`config.mk`:
```
export PLATFORM = asap7
export DESIGN_NAME = analog_status_monitor
export DESIGN_NICKNAME = d
export VERILOG_FILES = /design/src/rtl/analog_status_pkg.sv /design/src/rtl/status_edge_detect.sv /design/src/rtl/analog_status_monitor.sv
export SDC_FILE = /design/constraint.sdc
export NUM_CORES = 1
export LEC_CHECK = 0
export ABC_AREA = 1
export BUFFER_PORTS_ARGS = -buffer_cell BUFx2_ASAP7_75t_R
export CORE_ASPECT_RATIO = 1.1
export CORE_MARGIN = 0.5
export CORE_UTILIZATION = 30
export CORNER = WC
export CTS_BUF_LIST = BUFx2_ASAP7_75t_R BUFx4_ASAP7_75t_R BUFx8_ASAP7_75t_R
export CTS_CLUSTER_DIAMETER = 30
export DETAILED_ROUTE_END_ITERATION = 12
export MAX_ROUTING_LAYER = M5
export RECOVER_POWER = 25
export SYNTH_ARGS = -nofsm -noshare
export SYNTH_HDL_FRONTEND = slang
export SYNTH_HIERARCHICAL = 1
export SYNTH_MINIMUM_KEEP_SIZE = 0
export SYNTH_SLANG_ARGS = --single-unit
```
`constraint.sdc`:
```
# times in ps, capacitances in fF
create_clock -name clk_in -period 1056 [get_ports clk_in]
set_input_delay 52.8 -clock clk_in [delete_from_list [all_inputs] [get_ports clk_in]]
set_output_delay 52.8 -clock clk_in [all_outputs]
set_load 0.5 [all_outputs]
```
`src/rtl/analog_status_pkg.sv`:
```
// Shared address map, edge-mode encoding and APB helpers for the analog status monitor.
package analog_status_pkg;

    localparam logic [11:0] MASK_BASE    = 12'h000;
    localparam logic [11:0] PEND_BASE    = 12'h010;
    localparam logic [11:0] CTRL_ADDR    = 12'h020;
    localparam logic [11:0] SUMMARY_ADDR = 12'h024;
    localparam logic [11:0] RAW_ADDR     = 12'h028;
    localparam int unsigned CTRL_W       = 3;

    typedef enum logic [1:0] {
        EDGE_ANY  = 2'd0,
        EDGE_RISE = 2'd1,
        EDGE_FALL = 2'd2,
        EDGE_NONE = 2'd3
    } edge_mode_e;

    typedef enum logic [2:0] {
        SEL_ERR,
        SEL_MASK,
        SEL_PEND,
        SEL_CTRL,
        SEL_SUM,
        SEL_RAW
    } reg_sel_e;

    function automatic logic [31:0] byte_mask(input logic [3:0] strb);
        return {{8{strb[3]}}, {8{strb[2]}}, {8{strb[1]}}, {8{strb[0]}}};
    endfunction

endpackage

```
`src/rtl/status_edge_detect.sv`:
```
// Per-word transition detector: remembers the previous status word and reports
// edges of the selected polarity. The first cycle after reset only primes.
module status_edge_detect
    import analog_status_pkg::*;
#(
    parameter int unsigned WORD_W = 32
) (
    input  logic              clk_in,
    input  logic              reset_n,
    input  logic [WORD_W-1:0] status_i,
    input  edge_mode_e        mode_i,
    output logic [WORD_W-1:0] edges_o
);

    logic [WORD_W-1:0] prev_q;
    logic              prime_q;
    logic [WORD_W-1:0] rise;
    logic [WORD_W-1:0] fall;

    always_ff @(posedge clk_in or negedge reset_n) begin
        if (!reset_n) begin
            prev_q  <= '0;
            prime_q <= 1'b0;
        end else begin
            prev_q  <= status_i;
            prime_q <= 1'b1;
        end
    end

    always_comb begin
        rise    = status_i & ~prev_q;
        fall    = ~status_i & prev_q;
        edges_o = '0;
        if (prime_q) begin
            unique case (mode_i)
                EDGE_ANY:  edges_o = rise | fall;
                EDGE_RISE: edges_o = rise;
                EDGE_FALL: edges_o = fall;
                EDGE_NONE: edges_o = '0;
            endcase
        end
    end

endmodule

```
`src/rtl/analog_status_monitor.sv`:
```
// Analog status event monitor: masked sticky edge flags per status word, level
// interrupt, and a registered two-cycle APB slave for configuration and W1C.
module analog_status_monitor
    import analog_status_pkg::*;
#(
    parameter int unsigned NUM_WORDS = 4,
    parameter int unsigned WORD_W    = 32
) (
    input  logic                        clk_in,
    input  logic                        reset_n,
    input  logic [11:0]                 PADDR,
    input  logic                        PENABLE,
    input  logic                        PSEL,
    input  logic [3:0]                  PSTRB,
    input  logic [31:0]                 PWDATA,
    input  logic                        PWRITE,
    output logic [31:0]                 PRDATA,
    output logic                        PREADY,
    output logic                        PSLVERR,
    input  logic [NUM_WORDS*WORD_W-1:0] status_i,
    output logic                        irq_o
);

    logic [WORD_W-1:0] mask_q [NUM_WORDS];
    logic [WORD_W-1:0] mask_d [NUM_WORDS];
    logic [WORD_W-1:0] pend_q [NUM_WORDS];
    logic [WORD_W-1:0] pend_d [NUM_WORDS];
    logic [WORD_W-1:0] edges  [NUM_WORDS];
    logic [WORD_W-1:0] status_w [NUM_WORDS];
    logic [CTRL_W-1:0] ctrl_q, ctrl_d;
    logic [31:0]       prdata_q, prdata_d;
    logic              pready_q, pready_d;
    logic              pslverr_q, pslverr_d;
    logic              irq_q, irq_d;

    logic [NUM_WORDS-1:0] summary;
    logic [NUM_WORDS-1:0] raw;
    logic [1:0]           widx;
    reg_sel_e             sel;
    logic                 access;
    logic                 err;
    logic                 wr;
    logic [31:0]          bm;
    logic [WORD_W-1:0]    w1c;
    logic [31:0]          rdata;
    logic                 unused_penable;

    // PENABLE plays no part: the handshake is keyed off PSEL alone.
    assign unused_penable = PENABLE;

    for (genvar g = 0; g < NUM_WORDS; g++) begin : g_word
        assign status_w[g] = status_i[g*WORD_W +: WORD_W];

        status_edge_detect #(
            .WORD_W(WORD_W)
        ) u_edge (
            .clk_in  (clk_in),
            .reset_n (reset_n),
            .status_i(status_w[g]),
            .mode_i  (edge_mode_e'(ctrl_q[2:1])),
            .edges_o (edges[g])
        );
    end

    always_comb begin
        widx = PADDR[3:2];
        sel  = SEL_ERR;
        if (PADDR[1:0] == 2'b00) begin
            if (PADDR[11:4] == MASK_BASE[11:4])
                sel = (32'(widx) < NUM_WORDS) ? SEL_MASK : SEL_ERR;
            else if (PADDR[11:4] == PEND_BASE[11:4])
                sel = (32'(widx) < NUM_WORDS) ? SEL_PEND : SEL_ERR;
            else if (PADDR == CTRL_ADDR)
                sel = SEL_CTRL;
            else if (PADDR == SUMMARY_ADDR)
                sel = SEL_SUM;
            else if (PADDR == RAW_ADDR)
                sel = SEL_RAW;
        end
    end

    always_comb begin
        // A transfer is accepted only on the first PSEL cycle; the ready cycle never re-accepts.
        access    = PSEL & ~pready_q;
        err       = (sel == SEL_ERR) | (PWRITE & ((sel == SEL_SUM) | (sel == SEL_RAW)));
        wr        = access & PWRITE & ~err;
        bm        = byte_mask(PSTRB);
        mask_d    = mask_q;
        ctrl_d    = ctrl_q;
        prdata_d  = prdata_q;
        pready_d  = access;
        pslverr_d = access & err;
        summary   = '0;
        raw       = '0;
        rdata     = '0;

        for (int unsigned i = 0; i < NUM_WORDS; i++) begin
            w1c = '0;
            if (wr && sel == SEL_PEND && 32'(widx) == i)
                w1c = WORD_W'(PWDATA & bm);
            // Set wins: a same-cycle event re-asserts a bit being cleared.
            pend_d[i] = (pend_q[i] & ~w1c) | (edges[i] & mask_q[i]);
            if (wr && sel == SEL_MASK && 32'(widx) == i)
                mask_d[i] = (mask_q[i] & ~WORD_W'(bm)) | WORD_W'(PWDATA & bm);
            summary[i] = |pend_q[i];
            raw[i]     = |(status_w[i] & mask_q[i]);
            if (32'(widx) == i) begin
                if (sel == SEL_MASK) rdata = 32'(mask_q[i]);
                if (sel == SEL_PEND) rdata = 32'(pend_q[i]);
            end
        end

        if (wr && sel == SEL_CTRL && PSTRB[0])
            ctrl_d = PWDATA[CTRL_W-1:0];

        if (sel == SEL_CTRL) rdata = 32'(ctrl_q);
        if (sel == SEL_SUM)  rdata = 32'(summary);
        if (sel == SEL_RAW)  rdata = 32'(raw);

        if (access && !err && !PWRITE)
            prdata_d = rdata;

        irq_d = ctrl_q[0] & (|summary);
    end

    always_ff @(posedge clk_in or negedge reset_n) begin
        if (!reset_n) begin
            for (int unsigned i = 0; i < NUM_WORDS; i++) begin
                mask_q[i] <= '0;
                pend_q[i] <= '0;
            end
            ctrl_q    <= '0;
            prdata_q  <= '0;
            pready_q  <= 1'b0;
            pslverr_q <= 1'b0;
            irq_q     <= 1'b0;
        end else begin
            mask_q    <= mask_d;
            pend_q    <= pend_d;
            ctrl_q    <= ctrl_d;
            prdata_q  <= prdata_d;
            pready_q  <= pready_d;
            pslverr_q <= pslverr_d;
            irq_q     <= irq_d;
        end
    end

    assign PRDATA  = prdata_q;
    assign PREADY  = pready_q;
    assign PSLVERR = pslverr_q;
    assign irq_o   = irq_q;

endmodule

```
==> results of run 1 <==
## worst min-delay path by stage
stage / from / endpoint / slack [ps] / depth (start not counted)
6_report: PWDATA[28] / mask_q[92]$_DFFE_PN0P_ / 9 / 4
4_1_cts: PWDATA[4] / mask_q[68]$_DFFE_PN0P_ / 0.3 / 4
3_5_place_dp: status_i[6] / g_word[0].u_edge/prev_q[6]$_DFF_PN0_ / 69 / 1
5_1_grt: PWDATA[24] / mask_q[56]$_DFFE_PN0P_ / 0.1 / 4
3_3_place_gp: status_i[39] / g_word[1].u_edge/prev_q[7]$_DFF_PN0_ / 69 / 1
2_1_floorplan: reset_n / PRDATA[0]$_DFFE_PN0P_ / 25 / 0
## through the flow
stage | cell area [sq um] | setup slack, ps | std cells
2_1_floorplan | 436 | 514 | 3401
3_3_place_gp | 447 | 166 | 3849
3_5_place_dp | 447 | 155 | 3849
4_1_cts | 491 | 295 | 4359
5_1_grt | 490 | 257 | 4361
6_report | 490 | 271 | 4361
## cell usage after synthesis
library cell,n
DFFASRHQNx1,426
AND3x1,18
AO22x1,69
NOR3x1,1
AOI21x1,160
OA22x2,10
AOI221x1,1
OR4x1,10
NAND3x1,265
INVx1,397
AND5x1,11
AND4x1,33
INVx2,8
AO21x1,97
AOI22x1,34
BUFx2,105
NAND2x2,1
AND2x2,23
INVx4,1
TIEHIx1,5
OA21x2,10
BUFx6f,13
AOI211x1,12
NAND2x1,642
NOR2x2,45
OR3x1,5
BUFx3,35
OAI21x1,294
OR2x2,2
NAND3x2,8
AO221x1,7
BUFx4f,3
NOR3x2,4
NOR2x1,187
INVx3,1
OAI22x1,4
BUFx12f,29
## repair_timing
action,4_1_cts,5_1_grt
setup buffers,0,0
hold buffers,425,2
endpoints found under the hold margin,343,4
## area by class of cell
class	count	area (sq um)
Fill cell	6856	889
Multi-Input combinational cell	1953	217
Sequential cell	426	161
Timing Repair Buffer	699	52.1
Tie cell	430	18.8
Inverter	407	18.1
Clock buffer	83	12.2
Tap cell	361	10.5
Clock inverter	2	0.131
## routing by layer
layer | global-route usage | part of all wire | vias to the layer above
M1 | - | - | 11200
M2 | 0.258 | 0.42 | 17900
M3 | 0.189 | 0.46 | 1806
M4 | 0.0253 | 0.097 | 180
M5 | 0.0139 | 0.018 | 0
M6 | - | 0 | 0
M7 | - | 0 | -
## sequential cells by signal (all words and copies together), names as in the netlist
name / cells
g_word.u_edge/prev_q: 128
mask_q: 128
pend_q: 128
PRDATA: 32
g_word.u_edge/prime_q: 4
ctrl_q: 3
PREADY: 1
PSLVERR: 1
irq_o: 1
## critical path, delay by kind of cell
kind / cells / cell delay (ps)
simple gates: 6 / 439
buf+inv: 2 / 191
compound gates: 4 / 166
## power by group through the flow
stage               combinational (uW)  sequential, uW  clock, uW
global route                       125             260        318
CTS                                119             260        304
finish                             119             260        301
global placement                  95.2             265          0
detailed placement                96.0             265          0
floorplan                         64.1             265          0
## kinds of logic (layout without fill, tap and decap cells)
family          Yosys count  after routing
buf+inv                 592           1191
other cells               5            430
simple gates           1255           1255
flops                   426            426
compound gates          698            698
==> impl_results.md, run 1 <==
* Status: finished, violations left
* Failing checks: slew limit
* Adder-cell share of the synthesized area at 0
* Fmax at 1270 MHz
* Worst EP required at 1150 ps
* Post-Syn Instances at 2976
* Worst R2R End: mask_q[87]$_DFFE_PN0P_
* Total core area at 1380 sq um
* Capture point of the worst path: mask_q[87]$_DFFE_PN0P_
* Fin Setup TNS at 0 ps
* Crit path cell chain: BUFx2 -> NOR2x2 -> NAND3x1 -> AOI21x1 -> OAI21x1 -> AOI21x1 -> NAND2x2 -> NOR2x2 -> NAND3x2 -> BUFx5 -> OAI21x1 -> NAND2x1
* M4 WL at 1200 um
* M2 WL at 5240 um
* Register-to-Register Path Depth at 7
* N_diodes at 0
* Worst Setup SP: PADDR[2]
* DRT iter0 DRCs at 614
* Vias/cell at 7.13
* Antenna-violating nets left at 0
* Flop pwr share at 0.382
* Die area at 1470 sq um
* Synth Register Bits at 426
* Hold Crit Class: input port to register
* Final period util at 0.743
* Post-synthesis simple-gate area fraction at 0.324
* Die Y at 40.1 um
* Vias in the first global route at 27000
* Area Overhead vs Synth at 17.5%
* Slowest-stage cell, CP: NOR2x2
* Die Span X at 36.6 um
* RSZ-0062 raised after global routing: false
* Iteration count of the initial detailed-routing pass at 5
* Top cell type's share of synthesized area at 0.387
* Total power at 680 uW
* Worst Max-Slew Pin Slew at 476 ps
* XOR/XNOR share of the synthesized area at 0
* Synth area leader: DFFASRHQNx1
* Fin. Hold Viols at 0
* Arrival time worst endpoint at 879 ps
* H-tree levels at 2
* Final setup vio count at 0
* Avg Cell Area, Syn at 0.140 sq um
* Worst R2R Start: PREADY$_DFF_PN0_
* Final min period at 785 ps
* Max Clock Skew at 8.95 ps
* M3 wire len at 5690 um
* Largest net degree at the start of global routing at 86
* Sw Ratio at 0.315
* First-pass GRT wire length at 17700 um
* Pleak at 4.44 uW
* Starting density of the core at 0.303
* Crit path launch type: input port
* Placer Congestion at 0.652
* Max-cap viol count at 0
* Post-synthesis cell area at 417 sq um
* Post-synthesis sequential area ratio at 0.387
* Num ports at 216
* CTS tree: done
* Part of the power in combinational logic at 0.175
* Nets at 4150
* PD cells at 1390 nW/um^2
* Synth cell types at 37
* Share of cells above drive strength 1 at 0.226
* Largest family of logic cells by synthesized area: simple AND/OR/NAND/NOR gates
* Fin Hold WS at 8.93 ps
* Crit Path Class: input port to register
* Num CTS Buffers at 52
* Final Util at 0.356
* Buffers on Ports at 214
* Clock latency on the worst-skew pair at 132 ps
* Total gr overflow at 0
* Max-slew headroom at -0.487
* CP endpoint kind: register
* Reg2reg setup slack at 469 ps
* CP peak stage delay at 118 ps
* DRC viols at 0
* Final Max Tran Viols at 168
* Final Routed Wirelength at 12400 um
* Most common cell after layout, fill and taps aside: BUFx2
* Max Root-Sink Buffers at 3
* Vias at 31100
* Clock Pin Slew Worst Setup and Hold Paths at 23 ps
* Row count at 144
* Clock power frac at 0.443
* Psw at 214 uW
* Avg WL per Cell at 2.83 um
* Internal Power at 461 uW
* Synth warn at 36
* Root buf cell: BUFx8
* Total GRT Usage at 0.129
* Most frequent cells in the layout: BUFx2, NAND2x1, TIEHIx1
* VDD IR max at 641 uV
* Area contributors post-synth: DFFASRHQNx1, NAND2x1, NAND3x1
* Clk sinks at 426
* Detailed placer's ending HPWL at 9500 um
* Compound-Gate Fraction of Synth Area at 0.196
* CP max FO at 22
Note: power is estimated with default switching activity, not from simulation.
==> inputs of run 2 (changes only) <==
ABC_AREA = 0   (was 1)
clock period = 790 ps   (was 1056 ps; I/O delays follow)
==> impl_results.md, run 2 <==
* M2 WL at 4270 um (-19%)
* DRT iter0 DRCs at 746 (+21%)
* Largest net degree at the start of global routing at 80 (-7.0%)
* Top-count cell post-synth: DFFASRHQNx1
* CTS tree: done
* Synth warn at 36 (unchanged)
* Avg WL per Cell at 3.19 um (+13%)
* Nets at 3728 (-10%)
* Post-synthesis cell area at 354 sq um (-15%)
* N_diodes at 0 (unchanged)
* Internal Power at 778 uW (+69%)
* Share of cells above drive strength 1 at 0.415 (+0.190)
* Crit path cell chain: INVx4 -> BUFx5 -> OA21x2 -> NOR2x2 -> AO21x1
* Top Registers: g_word.u_edge/prev_q x128, mask_q x128, pend_q x128
* Clk sinks at 426 (unchanged)
* Max Clock Skew at 9.70 ps (+0.759 ps)
* Max layer used: M5
* Synth cell types at 38 (+2.7%)
* Iteration count of the initial detailed-routing pass at 5 (unchanged)
* RSZ-0062 raised after global routing: false
* Die Span X at 33.8 um (-7.6%)
* H-tree levels at 2 (unchanged)
* Area contributors post-synth: DFFASRHQNx1, OA21x2, NAND2x1
* Num ports at 216 (unchanged)
* Final setup vio count at 0 (unchanged)
* Synth area leader: DFFASRHQNx1
* First-pass GRT wire length at 17400 um (-1.6%)
* Final period util at 0.723
* Num CTS Buffers at 56 (+7.7%)
* Total gr overflow at 0 (unchanged)
* Row count at 133 (-7.6%)
* Final instance area at 443 sq um (-9.6%)
* Flop pwr share at 0.408 (+0.026)
* Area Overhead vs Synth at 25.2%
* CP max FO at 57 (+160%)
* DRC viols at 0 (unchanged)
* Fin. Hold Viols at 0 (unchanged)
* Max Root-Sink Buffers at 3 (unchanged)
* Slowest-stage cell, CP: DFFASRHQNx1
* Total core area at 1180 sq um (-15%)
* Hold Crit Class: input port to register
* Asr flop ratio synth at 1.00 (unchanged)
* CP peak stage delay at 123 ps (+5 ps)
* Pleak at 4.87 uW (+9.6%)
* Most frequent cells in the layout: BUFx2, TIEHIx1, DFFASRHQNx1
* Final Util at 0.377 (+0.0219)
* Clock latency on the worst-skew pair at 132 ps (about the same)
* Detailed placer's ending HPWL at 9420 um (-0.89%)
* Fmax at 1750 MHz
* Vias/cell at 7.53 (+5.6%)
* Placer Congestion at 0.684 (+4.9%)
* Crit path launch type: register
* Final Routed Wirelength at 12500 um (+1.4%)
* Failing checks: slew limit
* Clock Pin Slew Worst Setup and Hold Paths at 23 ps (about the same)
* M3 wire len at 6370 um (+12%)
* Avg Cell Area, Syn at 0.149 sq um (+6.3%)
* Die Y at 37.0 um (-7.7%)
* Pre-CTS setup slack at 176 ps (+21.4 ps)
* Buffers on Ports at 214 (unchanged)
* Clock power frac at 0.464 (+0.021)
* CTS Hold Bufs at 578 (+36%)
* Synth Register Bits at 426 (unchanged)
* Vias at 29500 (-4.9%)
* VDD IR max at 948 uV (+48%)
* Vias in the first global route at 25600 (-5.2%)
* Arrival time worst endpoint at 691 ps (-187 ps)
* Sw Ratio at 0.261 (-0.0542)
* Final min period at 571 ps
* Antenna-violating nets left at 0 (unchanged)
* Fin Hold WS at 9.65 ps (+0.715 ps)
* Status: finished, violations left
* M4 WL at 1500 um (+26%)
* Die area at 1250 sq um (-15%)
* Final Max Tran Viols at 283 (+68%)
* Worst Max-Slew Pin Slew at 556 ps (+80.3 ps)
* Root buf cell: BUFx8
* Psw at 277 uW (+29%)
* Post-synthesis sequential area ratio at 0.456 (+0.0688)
* Ys flop type: DFFASRHQNx1
* Worst EP required at 910 ps (-240 ps)
* PD cells at 2390 nW/um^2 (+72%)
* Top cell type's share of synthesized area at 0.456 (+0.0688)
* Most instantiated cells after synthesis: DFFASRHQNx1, NAND2x1, OA21x2, AO21x1, INVx1
* Total GRT Usage at 0.154 (+0.0248)
* Starting density of the core at 0.302 (-0.00105)
* Post-Syn Instances at 2376 (-20%)
* Fin Setup TNS at 0 ps (unchanged)
* Most common cell after layout, fill and taps aside: BUFx2
* Placed instance area at 385 sq um (-14%)
* # Post-CTS Setup Buffers at 0 (unchanged)
* Crit Path Class: register to register
* Part of the power in combinational logic at 0.128 (-0.047)
* CP endpoint kind: register
* Post-route worst setup slack at 219 ps (-52.3 ps)
* Max-slew headroom at -0.738 (-0.251)
* Max-cap viol count at 0 (unchanged)
-- run 2: worst max-delay path: cells and delay by family (launching register included) --
kind / cells / cell delay (ps)
buffers and inverters: 2 / 193
flip-flops: 1 / 123
AO/OA/AOI/OAI: 2 / 121
AND/OR/NAND/NOR: 1 / 24
-- run 2: worst paths after layout --
| kind | startpoint | to | slack (ps) | cells past startpoint |
|---|---|---|---|---|
| hold reg to reg | PRDATA[4]$_DFFE_PN0P_ | PRDATA[4]$_DFFE_PN0P_ | 85 | 1 |
| setup / recovery | ctrl_q[2]$_DFFE_PN0P_ | pend_q[115]$_DFF_PN0_ | 219 | 5 |
| hold / removal | PWDATA[4] | mask_q[36]$_DFFE_PN0P_ | 10 | 4 |
| min in group asynchronous | reset_n | mask_q[54]$_DFFE_PN0P_ | 55 | 4 |
| setup reg to reg | ctrl_q[2]$_DFFE_PN0P_ | pend_q[115]$_DFF_PN0_ | 219 | 5 |
| max in group asynchronous | reset_n | g_word[2].u_edge/prev_q[27]$_DFF_PN0_ | 508 | 4 |
-- run 2: through the flow --
step | power, uW | std cells
after floorplan | 491 | 2801
after global placement | 533 | 3238
after detailed placement | 534 | 3238
after CTS | 1060 | 3919
after global routing | 1090 | 3925
final | 1060 | 3925
-- run 2: cell type report --
| cell class | count | area (sq um) |
|---|---|---|
| clock buffers | 99 | 16.0 |
| clock inverters | 4 | 0.248 |
| fillers | 6119 | 732 |
| inverters | 185 | 8.21 |
| multi-input cells | 1616 | 168 |
| flip-flops and latches | 426 | 161 |
| well taps | 333 | 9.71 |
| tie cells | 430 | 18.8 |
| repair buffers | 832 | 61.3 |
-- run 2: per-layer routing --
metal	track usage	up-vias
M7	-	-
M6	-	0
M5	0.0238	0
M4	0.0345	280
M3	0.253	2237
M2	0.264	16900
M1	-	10200
-- run 2: logic make-up (layout without fill, tap and decap cells) --
group / count (synthesis) / count (layout) / share of synthesized area
DFF: 426 / 426 / 0.456
AOI/OAI and AO/OA: 816 / 816 / 0.252
and+or+nand+nor: 800 / 800 / 0.222
buffers and inverters: 329 / 1120 / 0.0703
other: 5 / 430 / 0.000617
-- run 2: power by group through the flow --
stage	logic [uW]	registers [uW]	clock network [uW]
after floorplan	52.4	439	0
after global placement	93.4	440	0
after detailed placement	93.8	440	0
after CTS	135	431	491
after global routing	142	433	512
final	136	432	492
==> inputs of run 3 (changes only) <==
clock period = 586 ps   (was 790 ps; I/O delays follow)
==> impl_results.md, run 3 (synthesized netlist as in run 2, its figures left out) <==
* Vias in the first global route at 26200 (+2.1%)
* Vias/cell at 7.51 (-0.22%)
* Max-cap viol count at 0 (unchanged)
* Clock latency on the worst-skew pair at 136 ps (+5 ps)
* Buffers on Ports at 214 (unchanged)
* Row count at 133 (unchanged)
* Root buf cell: BUFx8
* Starting density of the core at 0.302 (unchanged)
* Max Clock Skew at 12.1 ps (+2.43 ps)
* CP endpoint kind: register
* Placer Congestion at 0.692 (+1.2%)
* Worst Max-Slew Pin Slew at 535 ps (-21.1 ps)
* Total gr overflow at 0 (unchanged)
* Antenna-violating nets left at 0 (unchanged)
* Final Util at 0.382 (+0.00473)
* Num ports at 216 (unchanged)
* Final Max Tran Viols at 262 (-7.4%)
* Avg WL per Cell at 3.15 um (-1.4%)
* DRT iter0 DRCs at 749 (+0.40%)
* Crit Path Class: register to register
* Pre-CTS setup slack at 37.7 ps (-139 ps)
* Clk sinks at 426 (unchanged)
* Fillers at 6140 (+0.34%)
* Share of cells above drive strength 1 at 0.430 (+0.0141)
* N_diodes at 0 (unchanged)
* First-pass GRT wire length at 17500 um (+0.74%)
* Most common cell after layout, fill and taps aside: BUFx2
* Hold Crit Class: input port to register
* Pleak at 4.99 uW (+2.4%)
* VDD IR max at 1610 uV (+70%)
* Top Registers: g_word.u_edge/prev_q x128, mask_q x128, pend_q x128
* Total core area at 1180 sq um (unchanged)
* Failing checks: slew limit
* Crit path launch type: register
* Num CTS Buffers at 55 (-1.8%)
* Most frequent cells in the layout: BUFx2, TIEHIx1, DFFASRHQNx1
* Clock Pin Slew Worst Setup and Hold Paths at 24 ps (about the same)
* Die area at 1250 sq um (unchanged)
* M2 WL at 4370 um (+2.3%)
* H-tree levels at 2 (unchanged)
* RSZ-0062 raised after global routing: false
* Reg2reg setup slack at 81 ps (-138 ps)
* Worst EP required at 686 ps (-224 ps)
* Nets at 3819 (+2.4%)
* Die Span X at 33.8 um (unchanged)
* Status: finished, violations left
* Fmax at 1980 MHz (+13%)
* M3 wire len at 6430 um (+1.0%)
* Fin. Hold Viols at 0 (unchanged)
* Post-route worst setup slack at 81.3 ps (-138 ps)
* Final period util at 0.861 (+0.138)
* Max Root-Sink Buffers at 3 (unchanged)
* PD cells at 3040 nW/um^2 (+27%)
* Iteration count of the initial detailed-routing pass at 5 (unchanged)
* Final setup vio count at 0 (unchanged)
* Final min period at 505 ps (-66.4 ps)
* Largest net degree at the start of global routing at 73 (-8.8%)
* CP max FO at 16 (-72%)
* Total GRT Usage at 0.155 (+0.000934)
* Max-slew headroom at -0.672 (+0.0660)
* Final Routed Wirelength at 12600 um (+0.80%)
* Detailed placer's ending HPWL at 9560 um (+1.5%)
* Area Overhead vs Synth at 26.7%
* CTS tree: done
* Fin Setup TNS at 0 ps (unchanged)
* Arrival time worst endpoint at 605 ps (-86 ps)
* Die Y at 37.0 um (unchanged)
* Vias at 30100 (+2.0%)
* DRC viols at 0 (unchanged)
* M4 WL at 1470 um (-2.2%)
==> run 3: cell types whose count changed in the layout (fill, tap and decap cells not counted), moves of 5 or more <==
cell / before / now
BUFx5: 8 / 3
BUFx8: 86 / 69
BUFx3: 8 / 13
BUFx2: 826 / 904
BUFx6f: 3 / 18
INVx2: 5 / 16
==> run 3: report_power, final <==
part / internal [uW] / switching, uW / total, uW
logic: 76.8 / 106 / 186
clock network: 334 / 262 / 596
registers: 571 / 9.36 / 582
==> run 3: timing repair <==
item                      4_1_cts  5_1_grt
hold endpoints to repair      454        8
hold buffers                  626        6
setup buffers                   0        0
==> run 3: path summary, 6_finish.rpt <==
path,end,depth (start not counted),from
setup / recovery,PRDATA[19]$_DFFE_PN0P_,6,PREADY$_DFF_PN0_
hold / removal,g_word[1].u_edge/prev_q[22]$_DFF_PN0_,5,status_i[54]
setup reg to reg,PRDATA[19]$_DFFE_PN0P_,6,PREADY$_DFF_PN0_
hold reg to reg,PRDATA[30]$_DFFE_PN0P_,1,PRDATA[30]$_DFFE_PN0P_
max in group asynchronous,mask_q[98]$_DFFE_PN0P_,4,reset_n
min in group asynchronous,pend_q[122]$_DFF_PN0_,4,reset_n
==> run 3: metal layers <==
metal,global-route usage,part of all wire,vias up
M1,-,-,10300
M2,0.269,0.35,17200
M3,0.255,0.51,2334
M4,0.0308,0.12,266
M5,0.0225,0.028,0
M6,-,0,0
M7,-,0,-
==> run 3: final cells by class <==
type	count	area, sq um	area share
clock inverters	17	1.05	0.00234
repair buffers	924	69.0	0.154
flip-flops and latches	426	161	0.360
clock buffers	83	13.1	0.0292
tie cells	430	18.8	0.0419
multi-input cells	1616	168	0.373
well taps	333	9.71	0.0216
inverters	185	8.21	0.0183
==> run 3: stage by stage <==
step | total power, uW | hold slack [ps] | cells | cell area (sq um)
final | 1360 | 6.32 | 4014 | 449
after global routing | 1400 | 0.783 | 4014 | 449
after CTS | 1360 | 0.0160 | 4008 | 449
after detailed placement | 720 | 43.5 | 3282 | 389
after global placement | 720 | 43.0 | 3282 | 389
after floorplan | 661 | 1.05 | 2801 | 373
==> run 3: worst max-delay path, stage by stage, from the launching register on <==
cell and delay (ps):
DFFASRHQNx1 98, AND2x2 47, AND2x2 36, INVx1 21, AO21x1 127, AO221x1 90, OA21x2 38
